<file path="src/rtl/mult_seq_pkg.sv">
// mult_seq_pkg
// Shared definitions for the multiplier sequencer slice: default operand
// width and iteration count, number of requesting ports, and the
// sequencer state encoding.
package mult_seq_pkg;

  localparam int WIDTH_DEF  = 32;
  localparam int N_ITER_DEF = 32;
  localparam int NREQ       = 2;

  // IDLE: waiting for a request; LOAD: multiplier load strobe;
  // RUN: shift-add iterations; CAPT: product captured into HI/LO.
  typedef enum logic [1:0] {
    IDLE = 2'd0,
    LOAD = 2'd1,
    RUN  = 2'd2,
    CAPT = 2'd3
  } state_t;

endpackage

</file>
<file path="src/rtl/rr_arb2.sv">
// rr_arb2
// Two-way round-robin arbiter. A lone request always wins; when both ports
// request, the port that was not granted last time wins. The remembered
// "last granted" port only moves when the caller accepts a grant.
// Ports:
//   clk        clock
//   reset      asynchronous active-high reset (last granted = port 1, so
//              port 0 wins the first tie)
//   i_req      per-port request levels
//   i_advance  caller accepts the current grant this cycle
//   o_grant    one-hot combinational grant (zero when nobody requests)
module rr_arb2
  import mult_seq_pkg::*;
(
  input  logic            clk,
  input  logic            reset,
  input  logic [NREQ-1:0] i_req,
  input  logic            i_advance,
  output logic [NREQ-1:0] o_grant
);

  logic r_lastPort;

  // Pick the winner from the current request pattern. Only the tie case
  // looks at which port was served last, so that port yields.
  always_comb begin
    o_grant = '0;
    case (i_req)
      2'b01:   o_grant = 2'b01;
      2'b10:   o_grant = 2'b10;
      2'b11:   o_grant = r_lastPort ? 2'b01 : 2'b10;
      default: o_grant = '0;
    endcase
  end

  // Remember who was served, but only once the grant is actually taken,
  // so an unaccepted winner does not lose its turn.
  always_ff @(posedge clk or posedge reset) begin
    if (reset) begin
      r_lastPort <= 1'b1;
    end else if (i_advance && (|i_req)) begin
      r_lastPort <= o_grant[1];
    end
  end

endmodule

</file>
<file path="src/rtl/mult_seq.sv">
// mult_seq
// Sequencer for a shared iterative signed multiplier (one load cycle followed
// by N_ITER shift-add cycles). Arbitrates two requesters round-robin, latches
// the winner's operands, strobes the multiplier load, counts iterations, then
// captures the 64-bit product into the architectural HI/LO registers and
// pulses done for the port that owned the operation.
// Ports:
//   clk, reset          clock; asynchronous active-high reset
//   req[1:0]            request levels (port 0 = main unit, port 1 = aux unit)
//   a0,b0 / a1,b1       per-port signed operands
//   grant[1:0]          registered one-hot owner of the current operation
//   busy                high from LOAD through CAPT
//   done[1:0]           one-cycle pulse, HI/LO valid for that port
//   mul_srcA/mul_srcB   latched operands to the multiplier
//   mul_ctrl            multiplier load strobe (1 = load, 0 = iterate)
//   mul_hi/mul_lo       product halves from the multiplier
//   hi, lo              architectural HI/LO registers
// Optional build macro MULT_HILO_WRITE_EN adds hilo_we[1:0] ({HI,LO} write
// enables) and hilo_wdata, giving direct HI/LO writes while idle.
module mult_seq
  import mult_seq_pkg::*;
#(
  parameter int WIDTH  = WIDTH_DEF,
  parameter int N_ITER = N_ITER_DEF
) (
  input  logic             clk,
  input  logic             reset,
  input  logic [NREQ-1:0]  req,
  input  logic [WIDTH-1:0] a0,
  input  logic [WIDTH-1:0] b0,
  input  logic [WIDTH-1:0] a1,
  input  logic [WIDTH-1:0] b1,
  output logic [NREQ-1:0]  grant,
  output logic             busy,
  output logic [NREQ-1:0]  done,
  output logic [WIDTH-1:0] mul_srcA,
  output logic [WIDTH-1:0] mul_srcB,
  output logic             mul_ctrl,
  input  logic [WIDTH-1:0] mul_hi,
  input  logic [WIDTH-1:0] mul_lo,
  output logic [WIDTH-1:0] hi,
  output logic [WIDTH-1:0] lo
`ifdef MULT_HILO_WRITE_EN
  ,
  input  logic [1:0]       hilo_we,
  input  logic [WIDTH-1:0] hilo_wdata
`endif
);

  localparam int CNT_W = (N_ITER > 1) ? $clog2(N_ITER) : 1;
  localparam logic [CNT_W-1:0] CNT_LAST = CNT_W'(N_ITER - 1);

  state_t           r_state;
  state_t           w_next;
  logic [CNT_W-1:0] r_cnt;
  logic [NREQ-1:0]  r_grant;
  logic [NREQ-1:0]  r_done;
  logic [WIDTH-1:0] r_srcA;
  logic [WIDTH-1:0] r_srcB;
  logic [WIDTH-1:0] r_hi;
  logic [WIDTH-1:0] r_lo;
  logic [NREQ-1:0]  w_arbGrant;
  logic             w_advance;

  rr_arb2 u_arb (
    .clk       (clk),
    .reset     (reset),
    .i_req     (req),
    .i_advance (w_advance),
    .o_grant   (w_arbGrant)
  );

  // Next-state and control decode. A grant is accepted only from IDLE; the
  // load strobe is asserted for the single LOAD cycle, and RUN lasts until
  // the counter has seen N_ITER cycles.
  always_comb begin
    w_next    = r_state;
    w_advance = 1'b0;
    mul_ctrl  = 1'b0;
    busy      = 1'b1;
    case (r_state)
      IDLE: begin
        busy = 1'b0;
        if (|req) begin
          w_advance = 1'b1;
          w_next    = LOAD;
        end
      end
      LOAD: begin
        mul_ctrl = 1'b1;
        w_next   = RUN;
      end
      RUN: begin
        if (r_cnt == CNT_LAST) begin
          w_next = CAPT;
        end
      end
      CAPT: begin
        w_next = IDLE;
      end
      default: begin
        busy   = 1'b0;
        w_next = IDLE;
      end
    endcase
  end

  // State register. Reset mid-operation simply abandons the operation.
  always_ff @(posedge clk or posedge reset) begin
    if (reset) begin
      r_state <= IDLE;
    end else begin
      r_state <= w_next;
    end
  end

  // Datapath: operand latches, iteration counter, HI/LO and the done pulse.
  // Operands are captured once at grant time so requesters may change them
  // freely afterwards. done is cleared every cycle unless CAPT sets it, which
  // makes it a single-cycle pulse aligned with the new HI/LO values.
  always_ff @(posedge clk or posedge reset) begin
    if (reset) begin
      r_cnt   <= '0;
      r_grant <= '0;
      r_done  <= '0;
      r_srcA  <= '0;
      r_srcB  <= '0;
      r_hi    <= '0;
      r_lo    <= '0;
    end else begin
      r_done <= '0;
      case (r_state)
        IDLE: begin
          if (w_advance) begin
            r_grant <= w_arbGrant;
            r_srcA  <= w_arbGrant[1] ? a1 : a0;
            r_srcB  <= w_arbGrant[1] ? b1 : b0;
          end
`ifdef MULT_HILO_WRITE_EN
          if (hilo_we[1]) begin
            r_hi <= hilo_wdata;
          end
          if (hilo_we[0]) begin
            r_lo <= hilo_wdata;
          end
`endif
        end
        LOAD: begin
          r_cnt <= '0;
        end
        RUN: begin
          r_cnt <= r_cnt + CNT_W'(1);
        end
        CAPT: begin
          r_hi    <= mul_hi;
          r_lo    <= mul_lo;
          r_done  <= r_grant;
          r_grant <= '0;
        end
        default: begin
          r_grant <= '0;
        end
      endcase
    end
  end

  assign grant    = r_grant;
  assign done     = r_done;
  assign mul_srcA = r_srcA;
  assign mul_srcB = r_srcB;
  assign hi       = r_hi;
  assign lo       = r_lo;

endmodule

</file>
<file path="config.mk">
export PLATFORM = asap7
export DESIGN_NAME = mult_seq
export DESIGN_NICKNAME = d
export VERILOG_FILES = /design/src/rtl/mult_seq_pkg.sv /design/src/rtl/rr_arb2.sv /design/src/rtl/mult_seq.sv
export SDC_FILE = /design/constraint.sdc
export NUM_CORES = 1
export LEC_CHECK = 0
export BUFFER_PORTS_ARGS = -buffer_cell BUFx2_ASAP7_75t_R
export CORE_ASPECT_RATIO = 0.8
export CORE_MARGIN = 0.75
export CORE_UTILIZATION = 30
export CORNER = TC
export DETAILED_ROUTE_END_ITERATION = 6
export PLACE_DENSITY = 0.66
export SLEW_MARGIN = 20
export SYNTH_ARGS = -nofsm -noshare
export SYNTH_HDL_FRONTEND = slang
export SYNTH_SLANG_ARGS = --single-unit
</file>
<file path="constraint.sdc">
# times in ps, capacitances in fF
create_clock -name clk -period 585 [get_ports clk]
set_input_delay 58.5 -clock clk [delete_from_list [all_inputs] [get_ports clk]]
set_output_delay 58.5 -clock clk [all_outputs]
set_load 5 [all_outputs]
</file>
* After elaboration in Yosys (flattened, before gate mapping)
Index checks and enable logic that the tools add are counted.
Word-level totals: memory bits (writable) 0, bits in latches 0, bits of input ports 196, logic and storage cells 43, ROM bits 0, flip-flop bits (word level) 140, output and inout bits 134, memories 0
Cells by class: shift operators 0, muxes and demuxes 15, bitwise gates (word level) 0, divide/modulo/power cells 0, order comparisons 0, $add $sub $neg 1, reductions and logical operators 8, multiply operators 0, eq/ne operators 10
Operator list (number):
- 32-bit 2-to-1 mux | 2
- 2-bit 2-to-1 mux | 5
- 5-bit one-hot mux with 2 select lines | 1
- 2-bit equality test, second input constant | 4
- 2-bit one-hot mux with 4 select lines | 1
- 2-bit one-hot mux with 3 select lines | 1
- 2-bit AND reduction | 3
- 5-bit by 1-bit adder with 5-bit output, second input constant | 1
- 5-bit equality test, second input constant | 1
- 2-bit by 1-bit equality test with 1-bit output, second input constant | 2
- 1-bit 2-to-1 mux | 4
- 2-bit inequality test, second input constant | 2
- 2-bit one-hot mux with 2 select lines | 1
- 2-bit nonzero test | 2
- 2-bit zero test | 1
- 2-bit by 1-bit inequality test with 1-bit output, second input constant | 1
- 2-bit OR reduction | 1
- 1-bit logical AND | 1

* Longest topological paths before layout
Gate-level depths: netlist (run 1).
word-level depth 5, gate-level depth with buffers 7, depth with buffers taken out 4

* Cells and area by module
A second synthesis (run 1) with hierarchy kept.
Second synthesis, totals: cells, all modules 759, area, all modules 103.270 um^2
By module, submodules not included:
- mult_seq | cells an instance 750, instances 1, seq. area each 52.692 um^2, area each 102.250 um^2
- rr_arb2 | cells an instance 9, instances 1, seq. area each 0.379 um^2, area each 1.021 um^2

* Worst setup path before layout (run 1)
Ideal clock, no wire load.
kind register to register, start register r_state[0], end register r_srcB[10], in the netlist mul_srcB[10], data arrival time 220.7 ps, buffers on the path 3, data required time 556.5 ps, stages on the path, launching flop included 8, library setup time 28.5 ps, clock period less this slack 249.3 ps, setup slack 335.7 ps, cells stage by stage DFFASRHQNx1 > NAND2x2 > AO21x1 > BUFx3 > BUFx12f > BUFx6f > AOI21x1 > AOI22x1
On the way: cells in the longest elaborated chain, start to end 3
Ends and longest elaborated chain:
- from (decl) | RTL line mult_seq.sv:53 | state_t r_state;
- from (signal assigned) | RTL line mult_seq.sv:113 | r_state <= w_next;
- 2-bit zero test (*) | RTL line mult_seq.sv:81, mult_seq.sv:132
- 1-bit 2-to-1 mux | RTL line mult_seq.sv:81 | case (r_state)
- 2-bit AND reduction (no source line) (*)
- to (signal assigned) | RTL line mult_seq.sv:137 | r_srcB <= w_arbGrant[1] ? b1 : b0;
- to (decl) | RTL line mult_seq.sv:59 | logic [WIDTH-1:0] r_srcB;
Every way passes the cells marked *; elsewhere a longest branch is shown, timed or not. A chain may end at the register's enable or synchronous reset.

* Final worst setup path (run 1)
start register r_state[0], end register r_srcB[14], in the netlist mul_srcB[14]
Same word-level chain as after synthesis.

==> results of run 1 <==
## final cells by class
type / instances / area (um^2) / share of cell area
clock buffers: 18 / 3.57 / 0.0235
clock inverters: 14 / 1.78 / 0.0117
inverters: 143 / 6.30 / 0.0415
multi-input cells: 358 / 38.3 / 0.252
flip-flops and latches: 140 / 53.1 / 0.349
well taps: 120 / 3.50 / 0.0230
tie cells: 140 / 6.12 / 0.0403
repair buffers: 528 / 39.3 / 0.259
## sequential cells by signal, indices dropped and copies added (netlist names)
signal	count
mul_srcB	32
grant	2
r_cnt	5
r_state	2
mul_srcA	32
hi	32
done	2
lo	32
u_arb.r_lastPort	1
## cell usage after synthesis
library cell,instances,share of area
BUFx6f_ASAP7_75t_R,2,0.0029
OAI21x1_ASAP7_75t_R,2,0.0023
OR2x2_ASAP7_75t_R,2,0.0017
BUFx3_ASAP7_75t_R,12,0.010
AO22x1_ASAP7_75t_R,1,0.0013
OA21x2_ASAP7_75t_R,65,0.065
OR3x1_ASAP7_75t_R,5,0.0043
DFFASRHQNx1_ASAP7_75t_R,140,0.52
OA211x2_ASAP7_75t_R,2,0.0023
AO21x1_ASAP7_75t_R,6,0.0052
NAND2x1_ASAP7_75t_R,132,0.11
AND3x1_ASAP7_75t_R,4,0.0034
AND5x1_ASAP7_75t_R,1,0.0011
AO32x1_ASAP7_75t_R,2,0.0023
TIEHIx1_ASAP7_75t_R,1,0.00043
INVx1_ASAP7_75t_R,143,0.061
BUFx12f_ASAP7_75t_R,1,0.0026
BUFx4_ASAP7_75t_R,1,0.0010
AOI22x1_ASAP7_75t_R,64,0.092
NOR2x1_ASAP7_75t_R,4,0.0034
BUFx2_ASAP7_75t_R,24,0.017
XOR2x2_ASAP7_75t_R,1,0.0016
NAND2x2_ASAP7_75t_R,1,0.0014
OR4x1_ASAP7_75t_R,1,0.0010
BUFx4f_ASAP7_75t_R,6,0.0069
AND2x2_ASAP7_75t_R,1,0.00086
AOI21x1_ASAP7_75t_R,64,0.073
## worst min-delay path, delay by kind of cell
kind	cells	cell delay, ps
AO/OA/AOI/OAI	2	24
buffers and inverters	1	18
## how the worst min path moves through the flow
stage / cells past startpoint / from / endpoint
global route: 3 / b1[8] / mul_srcB[8]$_DFFE_PP0P_
floorplan: 1 / mul_srcA[26]$_DFFE_PP0P_ / mul_srcA[26]$_DFFE_PP0P_
detailed placement: 1 / mul_srcA[24]$_DFFE_PP0P_ / mul_srcA[24]$_DFFE_PP0P_
finish: 3 / b1[8] / mul_srcB[8]$_DFFE_PP0P_
CTS: 3 / b1[8] / mul_srcB[8]$_DFFE_PP0P_
global placement: 1 / mul_srcA[6]$_DFFE_PP0P_ / mul_srcA[6]$_DFFE_PP0P_
## logic make-up after synthesis
kind of cell,after synthesis,share of synthesized area
other,1,0.000430
xor gates and xnor gates,1,0.00158
AOI/OAI and AO/OA,206,0.244
DFF,140,0.521
and+or+nand+nor,151,0.131
buffers and inverters,189,0.102
## layer usage
layer  vias up  part of all wire
M4         233              0.10
M6           0                 0
M3         558              0.48
M7           -                 0
M2        4562              0.35
M1        3316                 -
M5           0             0.064
## stage by stage
| step | power [mW] | hold WS (ps) | setup WS (ps) |
|---|---|---|---|
| after floorplan | 1.36 | 55.1 | 259 |
| after global placement | 1.56 | 56.6 | 260 |
| after detailed placement | 1.57 | 56.9 | 263 |
| after CTS | 1.94 | 1.67 | 233 |
| after global routing | 2.01 | 0.819 | 189 |
| final | 1.94 | 4.96 | 176 |
## where the power goes
part | internal [mW] | switching [mW] | leakage, nW
clock network | 0.140 | 0.129 | 6.99
logic | 0.450 | 0.604 | 69.9
registers | 0.503 | 0.113 | 25.9
==> metrics.md, run 1 <==
| Metric | Value |
|---|---|
| Count of antenna-violating nets left after detailed routing | 0 |
| Endpoints failing hold | 0 |
| Detailed-route wire length | 2580 um |
| Critical path's slowest cell | DFFASRHQNx1_ASAP7_75t_R |
| Post-cts sizing count | 0 |
| GRT Resource Usage Total | 0.0794 |
| Number of non-filler instances in the completed layout | around 1500 |
| Endpoints failing setup | 0 |
| M2 layer wirelength in the final routing | between 800 and 900 um |
| Placeable core region | between 300 and 400 um^2 |
| Critical path endpoint category | flop |
| Routed length per placed instance | approximately 1.8 um |
| Filler Cells Inserted | 1690 |
| Maximum number of pins on one net before global-route repair | between 100 and 150 |
| Clock tree from TritonCTS | built |
| Crit path buffers/inverters | 3 |
| Gpl congestion | between 0.5 and 0.6 |
| Crit Path Class | reg -> reg |
| Signed area change from the synthesized netlist to the final layout | 49.3% |
| M3 layer usage reported by global route | 0.160 |
| Type of element launching the critical path | flop |
| Top Family by Delay on Critical Path | buffers and inverters |
| Worst Setup SP | r_state[0]$_DFFE_PP0P_ |
| Max Fanout on Critical Path | 59 |
| 1st-pass router iterations | 4 |
| Stage delay of the slowest cell on the critical path | around 100 ps |
| Clock transition at the registers of the reported paths | between 15 and 20 ps |
| Capture instance of the worst register-to-register path | mul_srcB[14]$_DFFE_PP0P_ |
| Master cell of the clock root buffer | BUFx4_ASAP7_75t_R |
| Power density cells | 12800 nW/um^2 |
| Measured slew at the worst slew-check pin | approximately 320 ps |
| Avg Inst Size Synth | between 0.1 and 0.15 um^2 |
| Sequential-to-total area share from yosys stat | 0.521 |
| Critical R2R Launch | r_state[0]$_DFFE_PP0P_ |
| Via count of the first global-routing pass | roughly 8700 |
| I/O pins | between 300 and 400 |
| Clock sinks | 140 |
| Total count of max-transition violations in the final report | 0 |
| Post-Place Cell Area | 132 um^2 |
| Mapped cell area | between 100 and 150 um^2 |
| Worst Setup EP | mul_srcB[14]$_DFFE_PP0P_ |
| GRT busiest layer | M2 |
| Unrepaired setup endpoints after global routing | false |
| Final core utilization | 0.456 |
| GRT Residual Overflow | 0 |
| Die area | about 400 um^2 |
| Global Route M2 Usage | 0.167 |
| Seq cells post-synth | 140 |
| Time the final worst path needs with I/O delays and setup | 409 ps |
| Data arrival time of the worst path | roughly 470 ps |
| Detailed-route vias per instance | between 5 and 6 |
| Endpoint required time on the critical path | around 650 ps |
| Fin area | between 150 and 200 um^2 |
| Height of the chip | 18.0 um |
| # port buffers | approximately 330 |
| Leakage power of the design | about 100 nW |
| Cells along the critical path | NAND2x2 -> AO21x2 -> BUFx10 -> BUFx24 -> AOI21x1 -> AOI22x1 -> BUFx2 |
| Length of routed M4 wiring | 268 um |
| Total placed cells including tap cells | 1237 |
| Wire length of the first global-routing pass | around 4000 um |
| Starting density of the core | 0.305 |
| Site Rows | 60 |
| Fraction of final layout cells sized beyond drive strength 1 | 0.474 |
| Cells after Synth | about 690 |
| Maximum vdd drop | between 3 and 4 mV |
| Distinct cells, synth | 27 |
| Layout net count | approximately 1500 |
| Number of inserted diodes | 0 |
| Maximum Capacitance Violations | 0 |
| Vias post-DR | between 8000 and 9000 |
| Most used cells in the layout excluding fill and tap cells | BUFx2_ASAP7_75t_R, INVx1_ASAP7_75t_R, DFFASRHQNx1_ASAP7_75t_R, TIEHIx1_ASAP7_75t_R, NAND2x1_ASAP7_75t_R |
| Fraction of the cycle the final worst path needs | 0.699 |
| Number of cells on the critical path | 7 |
| Count of hold buffers inserted by post-cts repair | 191 |
| Sum of negative setup slack | 0 ps |
| Status | finished, final reports clean |
| Detailed-route DRC error count | 0 |
| DIE WIDTH | between 20 and 25 um |
| Number of warnings printed during yosys synthesis | 1 |
| Violation count after the first detailed-routing iteration | around 230 |
| TritonCTS Buffers | 17 |
| Number of buffers added for setup after CTS | 0 |
| Maximum level of the CTS H-tree | 4 |
| R2R cell count | 7 |
| Clk_skew | 4.98 ps |
| Worst hold path class | in -> reg |
| Length of routed M3 wiring | around 1300 um |
| Worst-skew pair later-pin latency | approximately 83 ps |
| Most common cell after layout, fill and taps aside | BUFx2_ASAP7_75t_R |
| Slew Limit Headroom | 0.00501 |
| M4 global-route usage | 0.0344 |
| Number of buffers on the longest clock path | 2 |
| Post-detail-place hpwl | ~1900 um |
| FF-to-FF setup slack | 176 ps |
| FMAX | approximately 2400 MHz |
Note: power is estimated with default switching activity, not from simulation.
==> run 2: changes to the inputs <==
--- a/config.mk
+++ b/config.mk
@@ -11,7 +11,7 @@
 export CORE_UTILIZATION = 30
 export CORNER = TC
 export DETAILED_ROUTE_END_ITERATION = 6
-export PLACE_DENSITY = 0.66
+export PLACE_DENSITY = 0.64
 export SLEW_MARGIN = 20
 export SYNTH_ARGS = -nofsm -noshare
 export SYNTH_HDL_FRONTEND = slang
==> constraint.sdc (replaced) <==
# times in ps, capacitances in fF
create_clock -name clk -period 380 [get_ports clk]
set_input_delay 38 -clock clk [delete_from_list [all_inputs] [get_ports clk]]
set_output_delay 38 -clock clk [all_outputs]
set_load 5 [all_outputs]
==> run 2 against run 1 <==
- sequential cell count did not move
- combinational power grew 60%
- design area up 9.8%
- highest routed layer unchanged
==> metrics.md, run 2 (same netlist as run 1, synthesis figures left out) <==
| Metric | Value |
|---|---|
| Measured slew at the worst slew-check pin | 198 ps (was 318 ps) |
| Site Rows | 60 (unchanged) |
| Number of inserted diodes | 0 (unchanged) |
| Clock tree from TritonCTS | built (unchanged) |
| Die area | 397 um^2 (unchanged) |
| Detailed-route wire length | 2930 um (was 2580 um) |
| Worst hold path class | in -> reg (unchanged) |
| Maximum level of the CTS H-tree | 4 (unchanged) |
| M3 layer usage reported by global route | 0.165 (was 0.160) |
| Global Route M2 Usage | 0.183 (was 0.167) |
| I/O pins | 330 (unchanged) |
| Total placed cells including tap cells | 1251 (was 1237) |
| FMAX | 3060 MHz (was 2450 MHz) |
| 1st-pass router iterations | 4 (unchanged) |
| Via count of the first global-routing pass | 8929 (was 8710) |
| Number of buffers added for setup after CTS | 0 (unchanged) |
| Height of the chip | 18.0 um (unchanged) |
| Routed length per placed instance | 1.75 um (was 1.77 um) |
| Maximum number of pins on one net before global-route repair | 63 (was 129) |
| Detailed-route DRC error count | 0 (unchanged) |
| Starting density of the core | 0.305 (unchanged) |
| Max Fanout on Critical Path | 55 (was 59) |
| Master cell of the clock root buffer | BUFx4_ASAP7_75t_R (unchanged) |
| Sum of negative setup slack | 0 ps (unchanged) |
| Time the final worst path needs with I/O delays and setup | 327 ps (was 409 ps) |
| Endpoints failing hold | 0 (unchanged) |
| Signed area change from the synthesized netlist to the final layout | 63.9% (was 49.3%) |
| GRT Resource Usage Total | 0.0839 (was 0.0794) |
| Detailed-route vias per instance | 5.84 (was 5.93) |
| Crit Path Class | reg -> reg (unchanged) |
| Most common cell after layout, fill and taps aside | BUFx2_ASAP7_75t_R (unchanged) |
| Critical path endpoint category | flop (unchanged) |
| Gpl congestion | 0.559 (was 0.540) |
| Unrepaired setup endpoints after global routing | false (unchanged) |
| Vias post-DR | 9742 (was 8669) |
| M4 global-route usage | 0.0346 (was 0.0344) |
| Violation count after the first detailed-routing iteration | 174 (was 229) |
| Fraction of the cycle the final worst path needs | 0.860 (was 0.699) |
| Slew Limit Headroom | 0.381 (was 0.00501) |
| Clock transition at the registers of the reported paths | 15 ps (was 16 ps) |
| Clk_skew | 5.61 ps (was 4.98 ps) |
| Type of element launching the critical path | flop (unchanged) |
| Maximum Capacitance Violations | 0 (unchanged) |
| DIE WIDTH | 22.1 um (unchanged) |
| Filler Cells Inserted | 1654 (was 1690) |
| # port buffers | 329 (unchanged) |
| Post-detail-place hpwl | 1970 um (was 1860 um) |
| Maximum vdd drop | 5.72 mV (was 3.37 mV) |
| Total count of max-transition violations in the final report | 0 (unchanged) |
| Worst-skew pair later-pin latency | 84 ps (was 83 ps) |
| FF-to-FF setup slack | 53 ps (was 176 ps) |
| Endpoints failing setup | 0 (unchanged) |
| Clock sinks | 140 (unchanged) |
| GRT busiest layer | M2 (unchanged) |
| Status | finished, final reports clean (unchanged) |
| GRT Residual Overflow | 0 (unchanged) |
| Layout net count | 1733 (was 1524) |
| Worst slack at placement | 87.5 ps (was 263 ps) |
| TritonCTS Buffers | 17 (unchanged) |
| Slack of the critical path | 53.4 ps (was 176 ps) |
| Placeable core region | 333 um^2 (unchanged) |
| Most used cells in the layout excluding fill and tap cells | BUFx2_ASAP7_75t_R, INVx1_ASAP7_75t_R, DFFASRHQNx1_ASAP7_75t_R, TIEHIx1_ASAP7_75t_R, NAND2x1_ASAP7_75t_R (unchanged) |
| Number of non-filler instances in the completed layout | 1669 (was 1461) |
| Data arrival time of the worst path | 390 ps (was 472 ps) |
| Leakage power of the design | 117 nW (was 103 nW) |
| Wire length of the first global-routing pass | 4330 um (was 4110 um) |
| Fraction of final layout cells sized beyond drive strength 1 | 0.544 (was 0.474) |
| Endpoint required time on the critical path | 443 ps (was 648 ps) |
| Number of buffers on the longest clock path | 2 (unchanged) |
| Power density cells | 18300 nW/um^2 (was 12800 nW/um^2) |
| Count of antenna-violating nets left after detailed routing | 0 (unchanged) |
[run 2: cell count changes in the layout (fill, tap and decap cells not counted), sizes merged]
cell / before / now
BUF: 546 / 760
INV: 155 / 151
CKINVDC: 2 / 0
[run 2: stage by stage]
stage / hold slack, ps / power, mW / utilization / area (um^2)
CTS: -25.1 / 2.98 / 0.472 / 157
global route: 0.198 / 3.16 / 0.500 / 167
detailed placement: 56.9 / 2.43 / 0.401 / 134
global placement: 56.5 / 2.42 / 0.401 / 134
finish: 4.90 / 3.04 / 0.500 / 167
floorplan: 47.9 / 2.09 / - / 108
[run 2: what timing repair did]
item,CTS,global route
endpoints found under the hold margin,187,126
hold buffers,257,130
gates resized for setup,0,0
[run 2: final timing paths]
| path | to | from | depth (start not counted) |
|---|---|---|---|
| max in group asynchronous | hi[1]$_DFFE_PP0P_ | reset | 5 |
| max reg2reg | mul_srcB[18]$_DFFE_PP0P_ | r_state[1]$_DFFE_PP0P_ | 6 |
| min in group asynchronous | lo[15]$_DFFE_PP0P_ | reset | 4 |
| max | mul_srcB[18]$_DFFE_PP0P_ | r_state[1]$_DFFE_PP0P_ | 6 |
| min reg2reg | done[0]$_DFF_PP0_ | grant[0]$_DFFE_PP0P_ | 1 |
| min | grant[0]$_DFFE_PP0P_ | req[1] | 4 |
[run 2: power by group]
group          switching (mW)  total [mW]  internal (mW)
sequential              0.169       0.944          0.775
combinational           0.963        1.68          0.720
clock                   0.181       0.418          0.236
[run 2: area by class of cell]
| class | instances | area (um^2) | area share |
|---|---|---|---|
| timing repair buffer | 737 | 54.6 | 0.327 |
| clock buffer | 23 | 4.24 | 0.0254 |
| multi-input combinational | 358 | 38.3 | 0.230 |
| tie | 140 | 6.12 | 0.0367 |
| sequential | 140 | 53.1 | 0.318 |
| clock inverter | 8 | 0.714 | 0.00428 |
| inverter | 143 | 6.30 | 0.0378 |
| tap | 120 | 3.50 | 0.0210 |
[run 2: critical path, stage by stage, from the launching register on]
cell                     delay, ps
DFFASRHQNx1_ASAP7_75t_R         78
NAND2x2_ASAP7_75t_R             20
AO21x2_ASAP7_75t_R              30
BUFx6f_ASAP7_75t_R              45
AOI21x1_ASAP7_75t_R             33
AOI22x1_ASAP7_75t_R             19
BUFx2_ASAP7_75t_R               26
[run 2: metal layers]
metal	routed length (um)	part of all wire	vias to the layer above
M1	-	-	3733
M2	1030	0.35	5136
M3	1460	0.50	643
M4	280	0.096	230
M5	163	0.056	0
M6	0	0	0
M7	0	0	-
